Note: the PDK is modified. The flow below ran on IHP SG13G2 with a modified .lib file, in which the cells' delays, pin capacitances and power were randomly rescaled. The results are therefore not those of the original IHP SG13G2. The other PDK files (.lef, .gds, wire RC) are unchanged.

--- src/rtl/param_shift_reg.sv ---
// rtl/param_shift_reg.sv - universal shift register (hold/right/left/load) with shift counter and done flag
// Optional rotate input enabled by PARAM_SHIFT_REG_ROTATE_EN.
module param_shift_reg #(
    parameter int                WIDTH     = 8,
    parameter logic [WIDTH-1:0]  RESET_VAL = {WIDTH{1'b0}},
    localparam int               CNT_W     = $clog2(WIDTH + 1)
) (
    input  logic             clk,
    input  logic             rst,
    input  logic             en,
    input  logic [1:0]       mode,
    input  logic             sin_r,
    input  logic             sin_l,
`ifdef PARAM_SHIFT_REG_ROTATE_EN
    input  logic             rot,
`endif
    input  logic [WIDTH-1:0] pin,
    output logic [WIDTH-1:0] pout,
    output logic             sout_r,
    output logic             sout_l,
    output logic [CNT_W-1:0] shift_cnt,
    output logic             done
);

    localparam logic [1:0] MODE_HOLD  = 2'b00;
    localparam logic [1:0] MODE_RIGHT = 2'b01;
    localparam logic [1:0] MODE_LEFT  = 2'b10;
    localparam logic [1:0] MODE_LOAD  = 2'b11;

    localparam logic [CNT_W-1:0] CNT_MAX = CNT_W'(WIDTH);

    logic [WIDTH-1:0] q_q, q_d;
    logic [CNT_W-1:0] cnt_q, cnt_d;
    logic             done_q, done_d;
    logic [CNT_W-1:0] cnt_step;
    logic             in_r, in_l;

    // Rotation recirculates the outgoing bit instead of taking the serial input.
`ifdef PARAM_SHIFT_REG_ROTATE_EN
    assign in_r = rot ? q_q[0]       : sin_r;
    assign in_l = rot ? q_q[WIDTH-1] : sin_l;
`else
    assign in_r = sin_r;
    assign in_l = sin_l;
`endif

    assign cnt_step = (cnt_q < CNT_MAX) ? cnt_q + CNT_W'(1) : cnt_q;

    always_comb begin
        q_d    = q_q;
        cnt_d  = cnt_q;
        done_d = done_q;
        if (en) begin
            case (mode)
                MODE_HOLD: begin
                    q_d = q_q;
                end
                MODE_RIGHT: begin
                    q_d    = {in_r, q_q[WIDTH-1:1]};
                    cnt_d  = cnt_step;
                    done_d = (cnt_step == CNT_MAX);
                end
                MODE_LEFT: begin
                    q_d    = {q_q[WIDTH-2:0], in_l};
                    cnt_d  = cnt_step;
                    done_d = (cnt_step == CNT_MAX);
                end
                MODE_LOAD: begin
                    q_d    = pin;
                    cnt_d  = '0;
                    done_d = 1'b0;
                end
                default: begin
                    q_d = q_q;
                end
            endcase
        end
    end

    always_ff @(posedge clk) begin
        if (rst) begin
            q_q    <= RESET_VAL;
            cnt_q  <= '0;
            done_q <= 1'b0;
        end else begin
            q_q    <= q_d;
            cnt_q  <= cnt_d;
            done_q <= done_d;
        end
    end

    assign pout      = q_q;
    assign sout_r    = q_q[0];
    assign sout_l    = q_q[WIDTH-1];
    assign shift_cnt = cnt_q;
    assign done      = done_q;

endmodule

--- config.mk ---
export PLATFORM = ihp-sg13g2
export DESIGN_NAME = param_shift_reg
export DESIGN_NICKNAME = d
export VERILOG_FILES = /design/src/rtl/param_shift_reg.sv
export SDC_FILE = /design/constraint.sdc
export NUM_CORES = 1
export LEC_CHECK = 0
export ABC_CLOCK_PERIOD_IN_PS = 800
export BUFFER_PORTS_ARGS = -buffer_cell sg13g2_buf_2
export CAP_MARGIN = 20
export CORE_AREA = 30 30 93 96
export CTS_CLUSTER_DIAMETER = 40
export DETAILED_ROUTE_END_ITERATION = 8
export DIE_AREA = 0 0 123 126
export HOLD_SLACK_MARGIN = 0.1
export LIB_FILES = /design/modified/sg13g2_stdcell_typ_1p20V_25C.lib
export PLACE_DENSITY_LB_ADDON = 0.25
export SLEW_MARGIN = 20
export SYNTH_ARGS = -nofsm -noshare
export SYNTH_HDL_FRONTEND = slang
export SYNTH_SLANG_ARGS = --single-unit
export TNS_END_PERCENT = 100
--- constraint.sdc ---
create_clock -name clk -period 0.8 [get_ports clk]
set_input_delay 0.08 -clock clk [delete_from_list [all_inputs] [get_ports clk]]
set_output_delay 0.08 -clock clk [all_outputs]
set_load 0.1 [all_outputs]
--- ihp-sg13g2_excerpts/config.mk ---
# Excerpt of ihp-sg13g2/config.mk
# A value set with ?= is a default, which the design's own settings replace.
export DONT_USE_CELLS += \
sg13g2_lgcp_1 \
sg13g2_sighold \
sg13g2_slgcp_1 \
sg13g2_dfrbp_2
export MIN_ROUTING_LAYER    ?= Metal2
export MAX_ROUTING_LAYER    ?= Metal5
--- ihp-sg13g2_excerpts/tech.lef ---
# Excerpt of ihp-sg13g2/lef/sg13g2_tech.lef
LAYER Metal2
  TYPE ROUTING ;
  DIRECTION VERTICAL ;
  PITCH 0.48 ;
  WIDTH 0.20 ;
END Metal2
LAYER Metal3
  TYPE ROUTING ;
  DIRECTION HORIZONTAL ;
  PITCH 0.42 ;
  WIDTH 0.20 ;
END Metal3
LAYER Metal4
  TYPE ROUTING ;
  DIRECTION VERTICAL ;
  PITCH 0.48 ;
  WIDTH 0.20 ;
END Metal4
LAYER Metal5
  TYPE ROUTING ;
  DIRECTION HORIZONTAL ;
  PITCH 0.42 ;
  WIDTH 0.20 ;
END Metal5
# Excerpt of ihp-sg13g2/lef/sg13g2_stdcell.lef
SITE CoreSite
  CLASS CORE ;
  SIZE 0.48 BY 3.78 ;
END CoreSite
--- ihp-sg13g2_excerpts/setRC.tcl ---
# Excerpt of ihp-sg13g2/setRC.tcl
# kohm/um and pF/um, for estimates until the routed wires are extracted.
set_layer_rc -layer Metal2 -resistance 2.53519E-03 -capacitance 1.69121E-04
set_layer_rc -layer Metal3 -resistance 1.54329E-03 -capacitance 1.82832E-04
set_layer_rc -layer Metal4 -resistance 6.31424E-04 -capacitance 1.66454E-04
set_layer_rc -layer Metal5 -resistance 6.84051E-04 -capacitance 8.57431E-05
set_wire_rc -signal -resistance 2.07259E-03 -capacitance 1.73072E-04
set_wire_rc -clock -resistance 2.48603E-03 -capacitance 1.44812E-04
--- ihp-sg13g2_excerpts/modified/cells.lib ---
/* Modified .lib (not the original IHP SG13G2 values) */
/* An excerpt, not the whole library; the values are the modified ones that the flow read. Cells:
   for some kinds of gate, the type with the most total area after synthesis of the first run. Some
   cells of the worst setup path after layout of the first run are included. Some of that path's
   arcs have their delay table, with only the index points near the path's slews and loads. Of an
   arc's conditions, only those that set its delay on the path are kept. The other tables are
   samples, cut to their first index points. Everything else is left out. */
/* /design/modified/sg13g2_stdcell_typ_1p20V_25C.lib (modified) */
library (sg13g2_stdcell_typ_1p20V_25C) {
  delay_model : table_lookup;
  capacitive_load_unit (1,pf);
  leakage_power_unit : "1pW";
  time_unit : "1ns";
  voltage_unit : "1V";
  nom_voltage : 1.2;
  power_lut_template (POWER_7x7ds1) {
    variable_1 : input_transition_time;
    variable_2 : total_output_net_capacitance;
  }
  lu_table_template (TIMING_DELAY_7x7ds1) {
    variable_1 : input_net_transition;
    variable_2 : total_output_net_capacitance;
  }
  power_lut_template (passive_POWER_7x1ds1) {
    variable_1 : input_transition_time;
  }
  cell (sg13g2_a21o_1) {
    area : 12.7008;
    cell_leakage_power : 87.0628;
    pin (X) {
      direction : "output";
      function : "((A1*A2)+B1)";
      max_capacitance : 0.3;
      timing () {
        related_pin : "A1";
        timing_sense : positive_unate;
        timing_type : combinational;
        when : "!B1";
        cell_fall (TIMING_DELAY_7x7ds1) {
          index_1 ("0.0186, 0.0966");
          index_2 ("0.001, 0.0234, 0.039");
          values ( \
            "0.104916, 0.177464, 0.218172", \
            "0.138982, 0.212302, 0.253211" \
          );
        }
      }
    }
    pin (A1) {
      direction : "input";
      capacitance : 0.00296216;
    }
    pin (A2) {
      direction : "input";
      capacitance : 0.00306;
    }
    pin (B1) {
      direction : "input";
      capacitance : 0.00286848;
    }
  }
  cell (sg13g2_a221oi_1) {
    area : 14.5152;
    pin (Y) {
      direction : "output";
      function : "!((A1*A2)+(B1*B2)+C1)";
      max_capacitance : 0.3;
      timing () {
        related_pin : "B1";
        timing_sense : negative_unate;
        timing_type : combinational;
        when : "(A1 * !A2 * B2 * !C1)";
        cell_rise (TIMING_DELAY_7x7ds1) {
          index_1 ("0.0186, 0.0966");
          index_2 ("0.001, 0.0234, 0.039");
          values ( \
            "0.108797, 0.337704, 0.494517", \
            "0.1392, 0.371583, 0.529076" \
          );
        }
      }
    }
    pin (A1) {
      direction : "input";
      capacitance : 0.00323354;
    }
    pin (A2) {
      direction : "input";
      capacitance : 0.00327269;
    }
    pin (B1) {
      direction : "input";
      capacitance : 0.00318774;
    }
    pin (B2) {
      direction : "input";
      capacitance : 0.00329244;
    }
    pin (C1) {
      direction : "input";
      capacitance : 0.00311293;
    }
  }
  cell (sg13g2_and2_1) {
    area : 9.072;
    cell_leakage_power : 60.5484;
    pin (X) {
      direction : "output";
      function : "(A*B)";
      max_capacitance : 0.3;
      timing () {
        related_pin : "A";
        timing_sense : positive_unate;
        timing_type : combinational;
        cell_rise (TIMING_DELAY_7x7ds1) {
          index_1 ("0.0186, 0.0966");
          index_2 ("0.001, 0.0234");
          values ( \
            "0.100109, 0.203974", \
            "0.148716, 0.25405" \
          );
        }
      }
    }
    pin (A) {
      direction : "input";
      capacitance : 0.00200862;
    }
    pin (B) {
      direction : "input";
      capacitance : 0.00200353;
    }
  }
  cell (sg13g2_buf_8) {
    area : 23.5872;
    cell_leakage_power : 290.93;
    pin (X) {
      direction : "output";
      function : "A";
      max_capacitance : 2.4;
      timing () {
        related_pin : "A";
        timing_sense : positive_unate;
        timing_type : combinational;
        cell_rise (TIMING_DELAY_7x7ds1) {
          index_1 ("0.0186, 0.0966");
          index_2 ("0.001, 0.1872");
          values ( \
            "0.0497247, 0.114553", \
            "0.0833739, 0.149249" \
          );
        }
      }
    }
    pin (A) {
      direction : "input";
      capacitance : 0.0071096;
    }
  }
  cell (sg13g2_dfrbpq_1) {
    area : 48.9888;
    cell_leakage_power : 229.732;
    pin (Q) {
      direction : "output";
      function : "IQ";
      max_capacitance : 0.3;
    }
    pin (CLK) {
      direction : "input";
      capacitance : 0.0026035;
      internal_power () {
        rise_power (passive_POWER_7x1ds1) {
          index_1 ("0.0186, 0.0966");
          values ( \
            "0.0174539, 0.0168436" \
          );
        }
      }
    }
    pin (D) {
      direction : "input";
      capacitance : 0.00133444;
    }
    pin (RESET_B) {
      direction : "input";
      capacitance : 0.00478146;
    }
    ff (IQ,IQN) {
      clear : "RESET_B'";
      clocked_on : "CLK";
      next_state : "D";
    }
  }
  cell (sg13g2_dfrbpq_2) {
    area : 50.8032;
    pin (Q) {
      direction : "output";
      function : "IQ";
      max_capacitance : 0.6;
      timing () {
        related_pin : "CLK";
        timing_sense : non_unate;
        timing_type : rising_edge;
        cell_fall (TIMING_DELAY_7x7ds1) {
          index_1 ("0.0186, 0.0966, 0.174");
          index_2 ("0.001, 0.0468, 0.078");
          values ( \
            "0.205159, 0.281878, 0.325", \
            "0.251379, 0.328009, 0.371178", \
            "0.282516, 0.35914, 0.402315" \
          );
        }
      }
    }
    pin (CLK) {
      direction : "input";
      capacitance : 0.00261232;
    }
    pin (D) {
      direction : "input";
      capacitance : 0.00133788;
    }
    pin (RESET_B) {
      direction : "input";
      capacitance : 0.00482288;
    }
    ff (IQ,IQN) {
      clear : "RESET_B'";
      clocked_on : "CLK";
      next_state : "D";
    }
  }
  cell (sg13g2_inv_1) {
    area : 5.4432;
    cell_leakage_power : 27.7214;
    pin (Y) {
      direction : "output";
      function : "!(A)";
      max_capacitance : 0.3;
      timing () {
        related_pin : "A";
        timing_sense : negative_unate;
        timing_type : combinational;
        cell_rise (TIMING_DELAY_7x7ds1) {
          index_1 ("0.0186, 0.0966, 0.174");
          index_2 ("0.001, 0.0234, 0.039");
          values ( \
            "0.0226212, 0.0933866, 0.140951", \
            "0.0438167, 0.140117, 0.189576", \
            "0.0544052, 0.177133, 0.232361" \
          );
        }
      }
    }
    pin (A) {
      direction : "input";
      capacitance : 0.00275275;
    }
  }
  cell (sg13g2_mux2_1) {
    area : 18.144;
    cell_leakage_power : 152.73;
    pin (X) {
      direction : "output";
      function : "(!S*A0)+(S*A1)";
      max_capacitance : 0.3;
      timing () {
        related_pin : "A0";
        timing_sense : positive_unate;
        timing_type : combinational;
        cell_rise (TIMING_DELAY_7x7ds1) {
          index_1 ("0.0186, 0.0966");
          index_2 ("0.001, 0.0234");
          values ( \
            "0.104979, 0.198819", \
            "0.152169, 0.246451" \
          );
        }
      }
      internal_power () {
        related_pin : "S";
        rise_power (POWER_7x7ds1) {
          index_1 ("0.0186, 0.0966");
          index_2 ("0.001, 0.0234");
          values ( \
            "0.00862293, 0.0089845", \
            "0.00853616, 0.00887939" \
          );
        }
      }
    }
    pin (A0) {
      direction : "input";
      capacitance : 0.00233566;
    }
    pin (A1) {
      direction : "input";
      capacitance : 0.00242307;
    }
    pin (S) {
      direction : "input";
      capacitance : 0.00424226;
    }
  }
  cell (sg13g2_nand3b_1) {
    area : 12.7008;
    cell_leakage_power : 53.8096;
    pin (Y) {
      direction : "output";
      function : "!(!A_N*B*C)";
      max_capacitance : 0.3;
      timing () {
        related_pin : "A_N";
        timing_sense : positive_unate;
        timing_type : combinational;
        cell_rise (TIMING_DELAY_7x7ds1) {
          index_1 ("0.0186, 0.0966");
          index_2 ("0.001, 0.0234");
          values ( \
            "0.0538097, 0.11711", \
            "0.0865801, 0.150501" \
          );
        }
      }
    }
    pin (A_N) {
      direction : "input";
      capacitance : 0.00211143;
    }
    pin (B) {
      direction : "input";
      capacitance : 0.00282444;
    }
    pin (C) {
      direction : "input";
      capacitance : 0.00284035;
    }
  }
  cell (sg13g2_nor2_1) {
    area : 7.2576;
    cell_leakage_power : 48.9249;
    pin (Y) {
      direction : "output";
      function : "!(A+B)";
      max_capacitance : 0.3;
      internal_power () {
        related_pin : "B";
        rise_power (POWER_7x7ds1) {
          index_1 ("0.0186, 0.0966, 0.174");
          index_2 ("0.001, 0.0234");
          values ( \
            "0.00270526, 0.00321125", \
            "0.00260423, 0.00290449", \
            "0.00279085, 0.0028777" \
          );
        }
      }
    }
    pin (A) {
      direction : "input";
      capacitance : 0.00319271;
    }
    pin (B) {
      direction : "input";
      capacitance : 0.00306501;
    }
  }
  cell (sg13g2_nor2b_2) {
    area : 12.7008;
    pin (Y) {
      direction : "output";
      function : "!(A+!B_N)";
      max_capacitance : 0.6;
      timing () {
        related_pin : "B_N";
        timing_sense : positive_unate;
        timing_type : combinational;
        cell_fall (TIMING_DELAY_7x7ds1) {
          index_1 ("0.0186, 0.0966");
          index_2 ("0.001, 0.0468");
          values ( \
            "0.0574407, 0.106417", \
            "0.0876088, 0.137446" \
          );
        }
      }
    }
    pin (A) {
      direction : "input";
      capacitance : 0.00595523;
    }
    pin (B_N) {
      direction : "input";
      capacitance : 0.00281449;
    }
  }
  cell (sg13g2_o21ai_1) {
    area : 9.072;
    cell_leakage_power : 84.8488;
    pin (Y) {
      direction : "output";
      function : "!((A1+A2)*B1)";
      max_capacitance : 0.3;
      timing () {
        related_pin : "A1";
        timing_sense : negative_unate;
        timing_type : combinational;
        cell_rise (TIMING_DELAY_7x7ds1) {
          index_1 ("0.0186, 0.0966");
          index_2 ("0.001, 0.0234, 0.039");
          values ( \
            "0.0701836, 0.234808, 0.347533", \
            "0.100116, 0.268834, 0.381856" \
          );
        }
      }
    }
    pin (A1) {
      direction : "input";
      capacitance : 0.00320297;
    }
    pin (A2) {
      direction : "input";
      capacitance : 0.00317357;
    }
    pin (B1) {
      direction : "input";
      capacitance : 0.00304915;
    }
  }
  cell (sg13g2_or3_1) {
    area : 12.7008;
    cell_leakage_power : 58.523;
    pin (X) {
      direction : "output";
      function : "(A+B+C)";
      max_capacitance : 0.3;
      timing () {
        related_pin : "A";
        timing_sense : positive_unate;
        timing_type : combinational;
        cell_rise (TIMING_DELAY_7x7ds1) {
          index_1 ("0.0186, 0.0966");
          index_2 ("0.001, 0.0234");
          values ( \
            "0.0723032, 0.148061", \
            "0.118095, 0.194294" \
          );
        }
      }
    }
    pin (A) {
      direction : "input";
      capacitance : 0.00207538;
    }
    pin (B) {
      direction : "input";
      capacitance : 0.0020221;
    }
    pin (C) {
      direction : "input";
      capacitance : 0.00192246;
    }
  }
  cell (sg13g2_tiehi) {
    area : 7.2576;
    cell_leakage_power : 37.1623;
    pin (L_HI) {
      direction : "output";
      function : "1";
    }
  }
  cell (sg13g2_xor2_1) {
    area : 14.5152;
    cell_leakage_power : 72.0786;
    pin (X) {
      direction : "output";
      function : "(A^B)";
      max_capacitance : 0.3;
      timing () {
        related_pin : "A";
        timing_sense : non_unate;
        timing_type : combinational;
        cell_rise (TIMING_DELAY_7x7ds1) {
          index_1 ("0.0186, 0.0966");
          index_2 ("0.001, 0.0234, 0.039");
          values ( \
            "0.0540281, 0.175414, 0.25855", \
            "0.0803524, 0.205866, 0.289273" \
          );
        }
      }
    }
    pin (A) {
      direction : "input";
      capacitance : 0.00453876;
    }
    pin (B) {
      direction : "input";
      capacitance : 0.00405713;
    }
  }
}
(results with the modified .lib)
======== After elaboration in Yosys (flattened, before gate mapping) ========
Cells that the tools add are included.
storage, ports and cells
  word-level logic and storage cells ...... 19
  flip-flop bits (word level) ............. 13
  output and inout port bits .............. 15
  input port bits ......................... 15
cells by class
  $lt $le $gt $ge ......................... 1
  $add $sub $neg .......................... 1
  muxes and demuxes ....................... 4
  bitwise operators ....................... 1
  eq/ne operators ......................... 4
  reduce and logical (&&, ||, !) cells .... 5
operator list
  kind                 number
  $pmux 8 s3           1
  $pmux 4 s2           1
  $add 4x1->4 const B  1
  $eq 2x2->1 const B   2
  $eq 4x4->1 const B   1
  $lt 4x4->1 const B   1
  $mux 4               1
  $reduce_and 2->1     2
  $eq 2x1->1 const B   1
  $logic_not 2->1      1
  $pmux 1 s2           1
  $reduce_bool 2->1    1
  $reduce_or 2->1      1
  $not 1->1            1

======== Longest topological paths before layout ========
Gate-level depths: netlist of the first run.
  depth in word-level cells ............... 4
  mapped depth ............................ 5
  gate-level depth less buffers ........... 3

======== Worst setup path before layout of the first run ========
Ideal clock, no wire load.
  path type ............................... register to register
  start ................................... reg cnt_q[1] (netlist: shift_cnt[1])
  end ..................................... reg done_q (netlist: done)
  cell stages (with the launch flop) ...... 4
  path slack .............................. -384 ps
  clock period less this slack ............ 1184 ps
  required time ........................... 642 ps
  path buffers ............................ 0
  setup time .............................. 158 ps
  data arrival time ....................... 1026 ps
  path through ............................ dfrbpq_1 -> and2_1 -> a22oi_1 -> o21ai_1
between the ends
  longest elaborated chain between the ends .. 4
  elaborated cells between the ends (all ways) .. 5
  those cells by class .................... add/sub: 1; order compare: 1; eq/ne: 1; mux: 2
RTL lines
  item                                              RTL line  RTL
  from (decl)                                       33        logic [CNT_W-1:0] cnt_q, cnt_d;
  from (signal assigned)                            87        cnt_q <= cnt_d;
  $add 4x1->4 / $lt 4x4->1 (equally long branches)  47        assign cnt_step = (cnt_q < CNT_MAX) ? cnt_q + CNT_W'(1) : cnt_q;
  $mux 4 *                                          47
  $eq 4x4->1 *                                      61, 66
  $pmux 1 s2 *                                      54        case (mode)
  to (signal assigned)                              88        done_q <= done_d;
  to (decl)                                         34        logic done_q, done_d;
Every way passes the cells marked *; elsewhere a longest branch is shown, timed or not.
A chain may end at the register's enable or synchronous reset.

======== Worst setup path in the final report of the first run ========
  start ................................... reg cnt_q[0] (netlist: shift_cnt[0])
  end ..................................... reg cnt_q[0] (netlist: shift_cnt[0])
between the ends
  longest elaborated chain between the ends .. 3
  elaborated cells between the ends (all ways) .. 4
  those cells by class .................... add/sub: 1; order compare: 1; mux: 2
RTL lines
  item                                              RTL line
  $add 4x1->4 / $lt 4x4->1 (equally long branches)  47
  $mux 4 *                                          47
  $pmux 4 s2 *                                      54
Marks and branches as above.

======== Cells and area after synthesis of the first run, for the excerpt's cell types ========
instances and area
  cell type         number  area of all instances (µm²)
  dfrbpq_1          13      636.9
  mux2_1            8       145.2
  nor2_1            17      123.4
  nand3b_1          4       50.8
  buf_8             2       47.2
  o21ai_1           5       45.4
  a21o_1            2       25.4
  or3_1             2       25.4
  and2_1            2       18.1
  a221oi_1          1       14.5
  xor2_1            1       14.5
  inv_1             2       10.9
  tiehi             1       7.3
  other types (10)  32      303.0
  total             92      1467.8

======== Worst setup path after layout of the first run, arc by arc ========
With extracted wires. A load is pins plus wire; the timer also models wire resistance, so a delay can differ from the table's value at that load.
start of the path
  path type ............................... register to register
  launch clock arrival .................... 0.1463 ns
arcs
  cell type  pins    transitions  input wire delay (ns)  input slew (ns)  load capacitance (pF)  cell delay (ns)
  dfrbpq_2   CLK->Q  rise->fall   0.0000                 0.0623           0.0248                 0.2708
  nor2b_2    B_N->Y  fall->fall   0.0003                 0.0621           0.0063                 0.0799
  a21o_1     A1->X   fall->fall   0.0000                 0.0232           0.0046                 0.1186
  a221oi_1   B1->Y   fall->rise   0.0000                 0.0360           0.0035                 0.1408
at the end point
  data arrival time ....................... 0.7568 ns
  required time ........................... 0.7728 ns
  path slack .............................. 0.0160 ns

(results with the modified .lib)
==> results of run 1 <==
[worst max-delay path by stage]
stage | start | endpoint | slack [ps] | depth (start not counted)
2_1_floorplan | shift_cnt[0] | shift_cnt[2] | -150 | 3
3_3_place_gp | mode[0] | pout[0] | 30 | 5
3_5_place_dp | mode[0] | pout[7] | 7 | 4
4_1_cts | shift_cnt[0] | shift_cnt[0] | 2 | 3
5_1_grt | shift_cnt[0] | shift_cnt[0] | -20 | 3
6_report | shift_cnt[0] | shift_cnt[0] | 20 | 3
[flip-flops by register name (all words and copies together) (netlist names)]
name	count
shift_cnt	4
pout	8
done	1
[what timing repair did]
action                                  4_1_cts  5_1_grt
hold endpoints to repair                      4        0
endpoints found under the setup margin        0        3
hold buffers                                  2        0
gates resized for setup                       0        2
setup buffers                                 0        5
[metrics by stage]
step                area [sq um]  hold WS [ps]  instances  setup slack, ps  setup TNS (ps)
floorplan                   1580           196        104             -146           -1070
global placement            1780           257        130             34.9               0
detailed placement          1780           271        130             7.13               0
CTS                         1850           134        136             2.09               0
global route                1890           130        141            -21.8           -50.2
finish                      1890           141        141             16.0               0
[layer usage]
layer / GRT usage, % / up-vias / wire length, um
Metal1: - / 409 / -
Metal2: 7.95 / 299 / 1910
Metal3: 4.16 / 6 / 1390
Metal4: 0 / 0 / 11
Metal5: 0 / - / 0
[area by class of cell]
type | count | area share, %
clock buffer | 3 | 1.44
clock inverter | 1 | 0.288
inverter | 2 | 0.575
multi-input combinational | 69 | 38.4
sequential | 13 | 34.8
tie | 13 | 4.99
timing repair buffer | 40 | 19.6
[cells in the final DEF, fill, tap and decap left out, drive strengths merged, types with 2 or more instances in the layout]
| master | synthesis | layout |
|---|---|---|
| buf | 7 | 41 |
| nor2 | 17 | 17 |
| tiehi | 1 | 13 |
| dfrbpq | 13 | 13 |
| nor2b | 11 | 11 |
| mux2 | 8 | 8 |
| nor4 | 8 | 8 |
| o21ai | 5 | 5 |
| nand3b | 4 | 4 |
| inv | 2 | 3 |
| and2 | 2 | 2 |
| or3 | 2 | 2 |
| a21o | 2 | 2 |
| a21oi | 2 | 2 |
| nand3 | 2 | 2 |
| dlygate4sd3 | 0 | 2 |
[where the power goes]
part	internal, uW	switching [uW]
Sequential	1460	23.2
Clock	117	131
Combinational	150	235
Total	1730	390
[logic make-up (layout without fill, tap and decap cells)]
| family | after synthesis | after routing |
|---|---|---|
| other | 1 | 13 |
| flip-flops | 13 | 13 |
| XOR/XNOR | 1 | 1 |
| multiplexers | 8 | 8 |
| AO/OA/AOI/OAI | 11 | 11 |
| AND/OR/NAND/NOR | 49 | 49 |
| buffers and inverters | 9 | 46 |
[cell usage after synthesis, drive strengths merged]
library cell,number,area (sq um)
a21o,2,25.4
a21oi,2,18.1
a221oi,1,14.5
a22oi,1,10.8
and2,2,18.1
buf,7,90.7
dfrbpq,13,637
inv,2,10.9
mux2,8,145
nand2,1,7.26
nand2b,1,9.07
nand3,2,18.1
nand3b,4,50.8
nor2,17,123
nor2b,11,99.8
nor4,8,87.1
o21ai,5,45.4
or2,1,9.07
or3,2,25.4
tiehi,1,7.26
xor2,1,14.5
==> results_dict.tcl, run 1 <==
set metrics [dict create \
    synthMuxAreaShare_pct 9.89 \
    yosys.area_share.simple_pct 30.5 \
    finalMaxSlewViolations 0 \
    grt.overflow.total 0 \
    synth-xor-area-share_pct 0.989 \
    die_x_um 123 \
    finish.net_count 157 \
    tightest_slew_ps 314 \
    drv_fanout 0 \
    clockRootBuffer "buf_2" \
    cp_cell_sequence "nor2b_2 > a21o_1 > a221oi_1" \
    start_util_pct 36.6 \
    slew-limit-headroom_pct 87.5 \
    cts_buffers 3 \
    timing.final.crit_share_pct 98.0 \
    peakVddDrop_mv 6.67 \
    core_area_sq_um 4010 \
    p_leak_uw 0.0846 \
    ant_nets 0 \
    multi_input_area_sq_um 726 \
    path_buf_inv 0 \
    clkSlewWorstSetupHoldPaths_ps 60 \
    antenna_found_initial 0 \
    power_density_nw_per_um2 1120 \
    fin_crit_ps 784 \
    die_h_um 126 \
    clock_path_buffers 2 \
    fin_total_pwr_uw 2120 \
    cp.required_ps 770 \
    rr_worst_depth 3 \
    dieArea_sq_um 15500 \
    clk_latency_ps 150 \
    routed_wl_um 3310 \
    synthCells 92 \
    synth_seq_cells 13 \
    grt_pass1_wl_um 4840 \
    r2r_setup_slack_ps 20 \
    fillCellCount 264 \
    io_pins 30 \
    drv_cap 0 \
    grt_max_degree 9 \
    worstHoldEndpoint "shift_cnt[0]" \
    hold_violations 0 \
    crit_path_end_kind "flip-flop" \
    synth_area_sq_um 1470 \
    finalSetupViolations 0 \
    gp_congestion 0.514 \
    utilization_pct 47.2 \
    syn2layout_area_growth_pct 28.9 \
    startpoint_type "flip-flop" \
    outcome "finished, final reports clean" \
    io_buffers 29 \
    row_count 17 \
    clock_skew_ps 5.33 \
    wire_per_inst_um 23.4 \
    via_per_inst 5.06 \
    cpLargestDelayFamily "flip-flops" \
    grt_use_total_pct 2.91 \
    timing.rr.end "shift_cnt[0]" \
    drc 0 \
    n_tap_cell 0 \
    cts_tree "done" \
    synth_compound_area_share_pct 7.79 \
    hpwl_um 2700 \
    yosysUniqueCellTypes 23 \
    first_global_vias 758 \
    antenna_cells 0 \
    drive_gt1_share_pct 33.3 \
    synth_comb_area_leader "simple AND/OR/NAND/NOR gates" \
    crit_arrival_ps 760 \
    hold_path.class "input pin to flip-flop" \
    fmax_mhz 1280 \
    crit_path_top_delay_cell "dfrbpq_2" \
    drtPass1Iterations 4 \
    drt_iter0_drc 53 \
    yosysSeqAreaShare_pct 43.4 \
    synth.avg_cell_area_sq_um 16.0 \
    cts_sinks 13 \
    hold_depth 2 \
    path_class "flip-flop to flip-flop" \
    rsz0062_at_grt "true" \
    seq_area_sq_um 659 \
    slowest_delay_ps 270 \
    holdCritStartpoint "en" \
    vias 714 \
    htreeDepth 1 \
    cp_max_fo 7 \
    yosysWarningCount 1 \
    r2r_start "shift_cnt[0]" \
]
Power figures use the tool's default switching activity.
==> run 2: changes to the inputs <==
- ABC_AREA: unset -> 1
(results with the modified .lib)
==> run 2 against run 1 <==
  * Flip-flop and latch count stayed put
  * Critical path type unchanged
  * Combinational power increased by 15%
  * Global-route usage is 0.40 points higher
  * Largest power group unchanged
  * Register-to-register slack is essentially flat
  * Hold slack improved by 36 ps
  * Maximum frequency shrank 1.5%
  * Power up 2.7%
  * First-iteration DRC count is 26% lower
==> results_dict.tcl, run 2 <==
set metrics [dict create \
    rr_worst_depth 7 \
    crit_path_end_kind "flip-flop" \
    grt_pass1_wl_um 5820 \
    slew-limit-headroom_pct 92.3 \
    timing.final.crit_share_pct 99.5 \
    netlist_top_cells_count "nor2_1 (43), nand2_1 (29), dfrbpq_1 (13), nor2b_1 (12)" \
    slowest_delay_ps 270 \
    timing.rr.end "done" \
    largest_register_ffs 8 \
    outcome "finished, final reports clean" \
    wl_metal4_um 53 \
    multi_input_area_sq_um 844 \
    drc 0 \
    via_per_inst 4.70 \
    cpLargestDelayFamily "flip-flops" \
    crit_arrival_ps 800 \
    drtPass1Iterations 4 \
    clock_skew_ps 6.62 \
    yosysUniqueCellTypes 18 \
    cp_max_fo 3 \
    synth.avg_cell_area_sq_um 12.1 \
    holdCritStartpoint "pin[4]" \
    die_x_um 123 \
    yosysSeqAreaShare_pct 40.5 \
    ant_nets 0 \
    layout_setup_ws_ps 3.74 \
    p_leak_uw 0.0755 \
    core_area_sq_um 4010 \
    clkSlewWorstSetupHoldPaths_ps 70 \
    antenna_cells 0 \
    power_density_nw_per_um2 1030 \
    routed_wl_um 3720 \
    clock_path_buffers 2 \
    seq_area_sq_um 660 \
    syn2layout_area_growth_pct 35.0 \
    finalSetupViolations 0 \
    tightest_slew_ps 194 \
    wl_metal2_um 1970 \
    yosysWarningCount 1 \
    synthMostInstantiatedCell "nor2_1" \
    drt_iter0_drc 39 \
    cp.depth 7 \
    synthCells 130 \
    crit_end "done" \
    row_count 17 \
    synth_area_sq_um 1570 \
    startpoint_type "flip-flop" \
    hold_path.class "input pin to flip-flop" \
    grt_max_degree 9 \
    synth_seq_cells 13 \
    r2r_setup_slack_ps 4 \
    final_cell_mix "nor2_1 (40), buf_2 (34), nand2_1 (27)" \
    fin_tns_setup_ps 0 \
    start_util_pct 39.2 \
    dieArea_sq_um 15500 \
    final_common_cell "nor2_1" \
    pwr-share-comb_pct 20.3 \
    hold_violations 0 \
    r2r_start "shift_cnt[0]" \
    finalMaxSlewViolations 0 \
    wl_metal3_um 1700 \
    clk_latency_ps 150 \
    fmax_mhz 1260 \
    vias 889 \
    crit_path_top_delay_cell "dfrbpq_2" \
    first_global_vias 947 \
    cts_sinks 13 \
    gp_congestion 0.526 \
    die_h_um 126 \
    p_seq_share_pct 68.2 \
    n_tap_cell 0 \
    grt.overflow.total 0 \
    antenna_found_initial 0 \
    cts_buffers 3 \
    netlist.area_leader.share_pct 40.5 \
    fin_crit_ps 796 \
    drv_fanout 0 \
    crit_top_cell "nor2b_1" \
    io_buffers 29 \
    peakVddDrop_mv 9.46 \
    rsz0062_at_grt "true" \
    wire_per_inst_um 19.7 \
    synthTopCellsByArea "dfrbpq_1 (41%), nor2_1 (20%), nand2_1 (13%)" \
    io_pins 30 \
    path_buf_inv 1 \
    yosys.area.top_type "dfrbpq_1" \
    grt_use_total_pct 3.31 \
    drv_cap 0 \
    cp.required_ps 810 \
    clkPwrFrac_pct 11.4 \
    hpwl_um 3050 \
    htreeDepth 1 \
    clockRootBuffer "buf_2" \
    cp_cell_sequence "inv_2 > nor2_2 > xnor2_1 > nand2_1 > nor2_1 > nor2b_1 > nor2b_1" \
    intPower_uw 1750 \
    synth_flop_cell "dfrbpq_1" \
    path_class "flip-flop to flip-flop" \
    cp-startpoint "shift_cnt[0]" \
    whs_ps 177 \
    drive_gt1_share_pct 33.3 \
    fillCellCount 249 \
    swShare_pct 19.7 \
    finish.net_count 205 \
    dp_slack_ps -9.50 \
    cts_tree "done" \
    topRoutingLayerUsed "Metal4" \
    power.switching_uw 428 \
]
run 2: cell types whose count changed after synthesis, moves of 5 or more:
cell / change
inv_1: +5
nor2_1: +26
nand2_1: +28
nand3_1: +5
nor4_1: -8
mux2_1: -8
o21ai_1: -5
run 2: worst min path at each step:
stage / endpoint / depth (start not counted)
floorplan: pout[1] / 2
global placement: shift_cnt[2] / 2
detailed placement: shift_cnt[2] / 2
CTS: shift_cnt[2] / 5
global route: pout[1] / 5
finish: pout[4] / 5
run 2: metal layers:
metal | up-vias | GRT usage [%]
Metal5 | - | 0
Metal4 | 0 | 0
Metal3 | 13 | 5.36
Metal2 | 369 | 8.22
Metal1 | 507 | -
run 2: cell type report:
type,instances,share of cell area [%]
clock buffer,3,1.28
clock inverter,1,0.257
inverter,10,3.25
multi-input combinational,102,39.8
sequential,13,31.1
tie,13,4.45
timing repair buffer,47,19.8
run 2: kinds of logic (layout without fill, tap and decap cells):
| logic type | Yosys count | after routing | share of synthesized area [%] |
|---|---|---|---|
| AOI/OAI and AO/OA | 2 | 2 | 1.50 |
| and+or+nand+nor | 97 | 97 | 47.8 |
| DFF | 13 | 13 | 40.5 |
| buffers and inverters | 14 | 61 | 6.93 |
| xor gates and xnor gates | 3 | 3 | 2.77 |
| other | 1 | 13 | 0.462 |
run 2: worst register-to-register path, stage delays in order, from the launching register on:
cell and delay, ps:
dfrbpq_2 270, inv_2 50, nor2_2 40, xnor2_1 100
nand2_1 70, nor2_1 60, nor2b_1 30, nor2b_1 40
run 2: per-stage QoR:
stage	instance area [sq um]	utilization, %	cells	total power, uW
6_report	2120	52.9	189	2180
5_1_grt	2120	52.9	189	2240
4_1_cts	2070	51.7	185	2180
3_5_place_dp	2010	50.1	178	1940
3_3_place_gp	2010	50.1	178	1930
2_1_floorplan	1710	-	142	1820
run 2: timing repair:
action | 4_1_cts | 5_1_grt
endpoints found under the setup margin | 1 | 5
hold buffers | 1 | 0
pin swaps | 0 | 4
gates resized for setup | 0 | 4
setup buffers | 2 | 4
hold endpoints to repair | 3 | 0
run 2: power by group through the flow:
stage / clock [uW] / combinational (uW) / sequential (uW)
floorplan: 0 / 186 / 1630
global placement: 0 / 420 / 1510
detailed placement: 0 / 423 / 1510
CTS: 258 / 435 / 1490
global route: 280 / 473 / 1490
finish: 249 / 443 / 1490
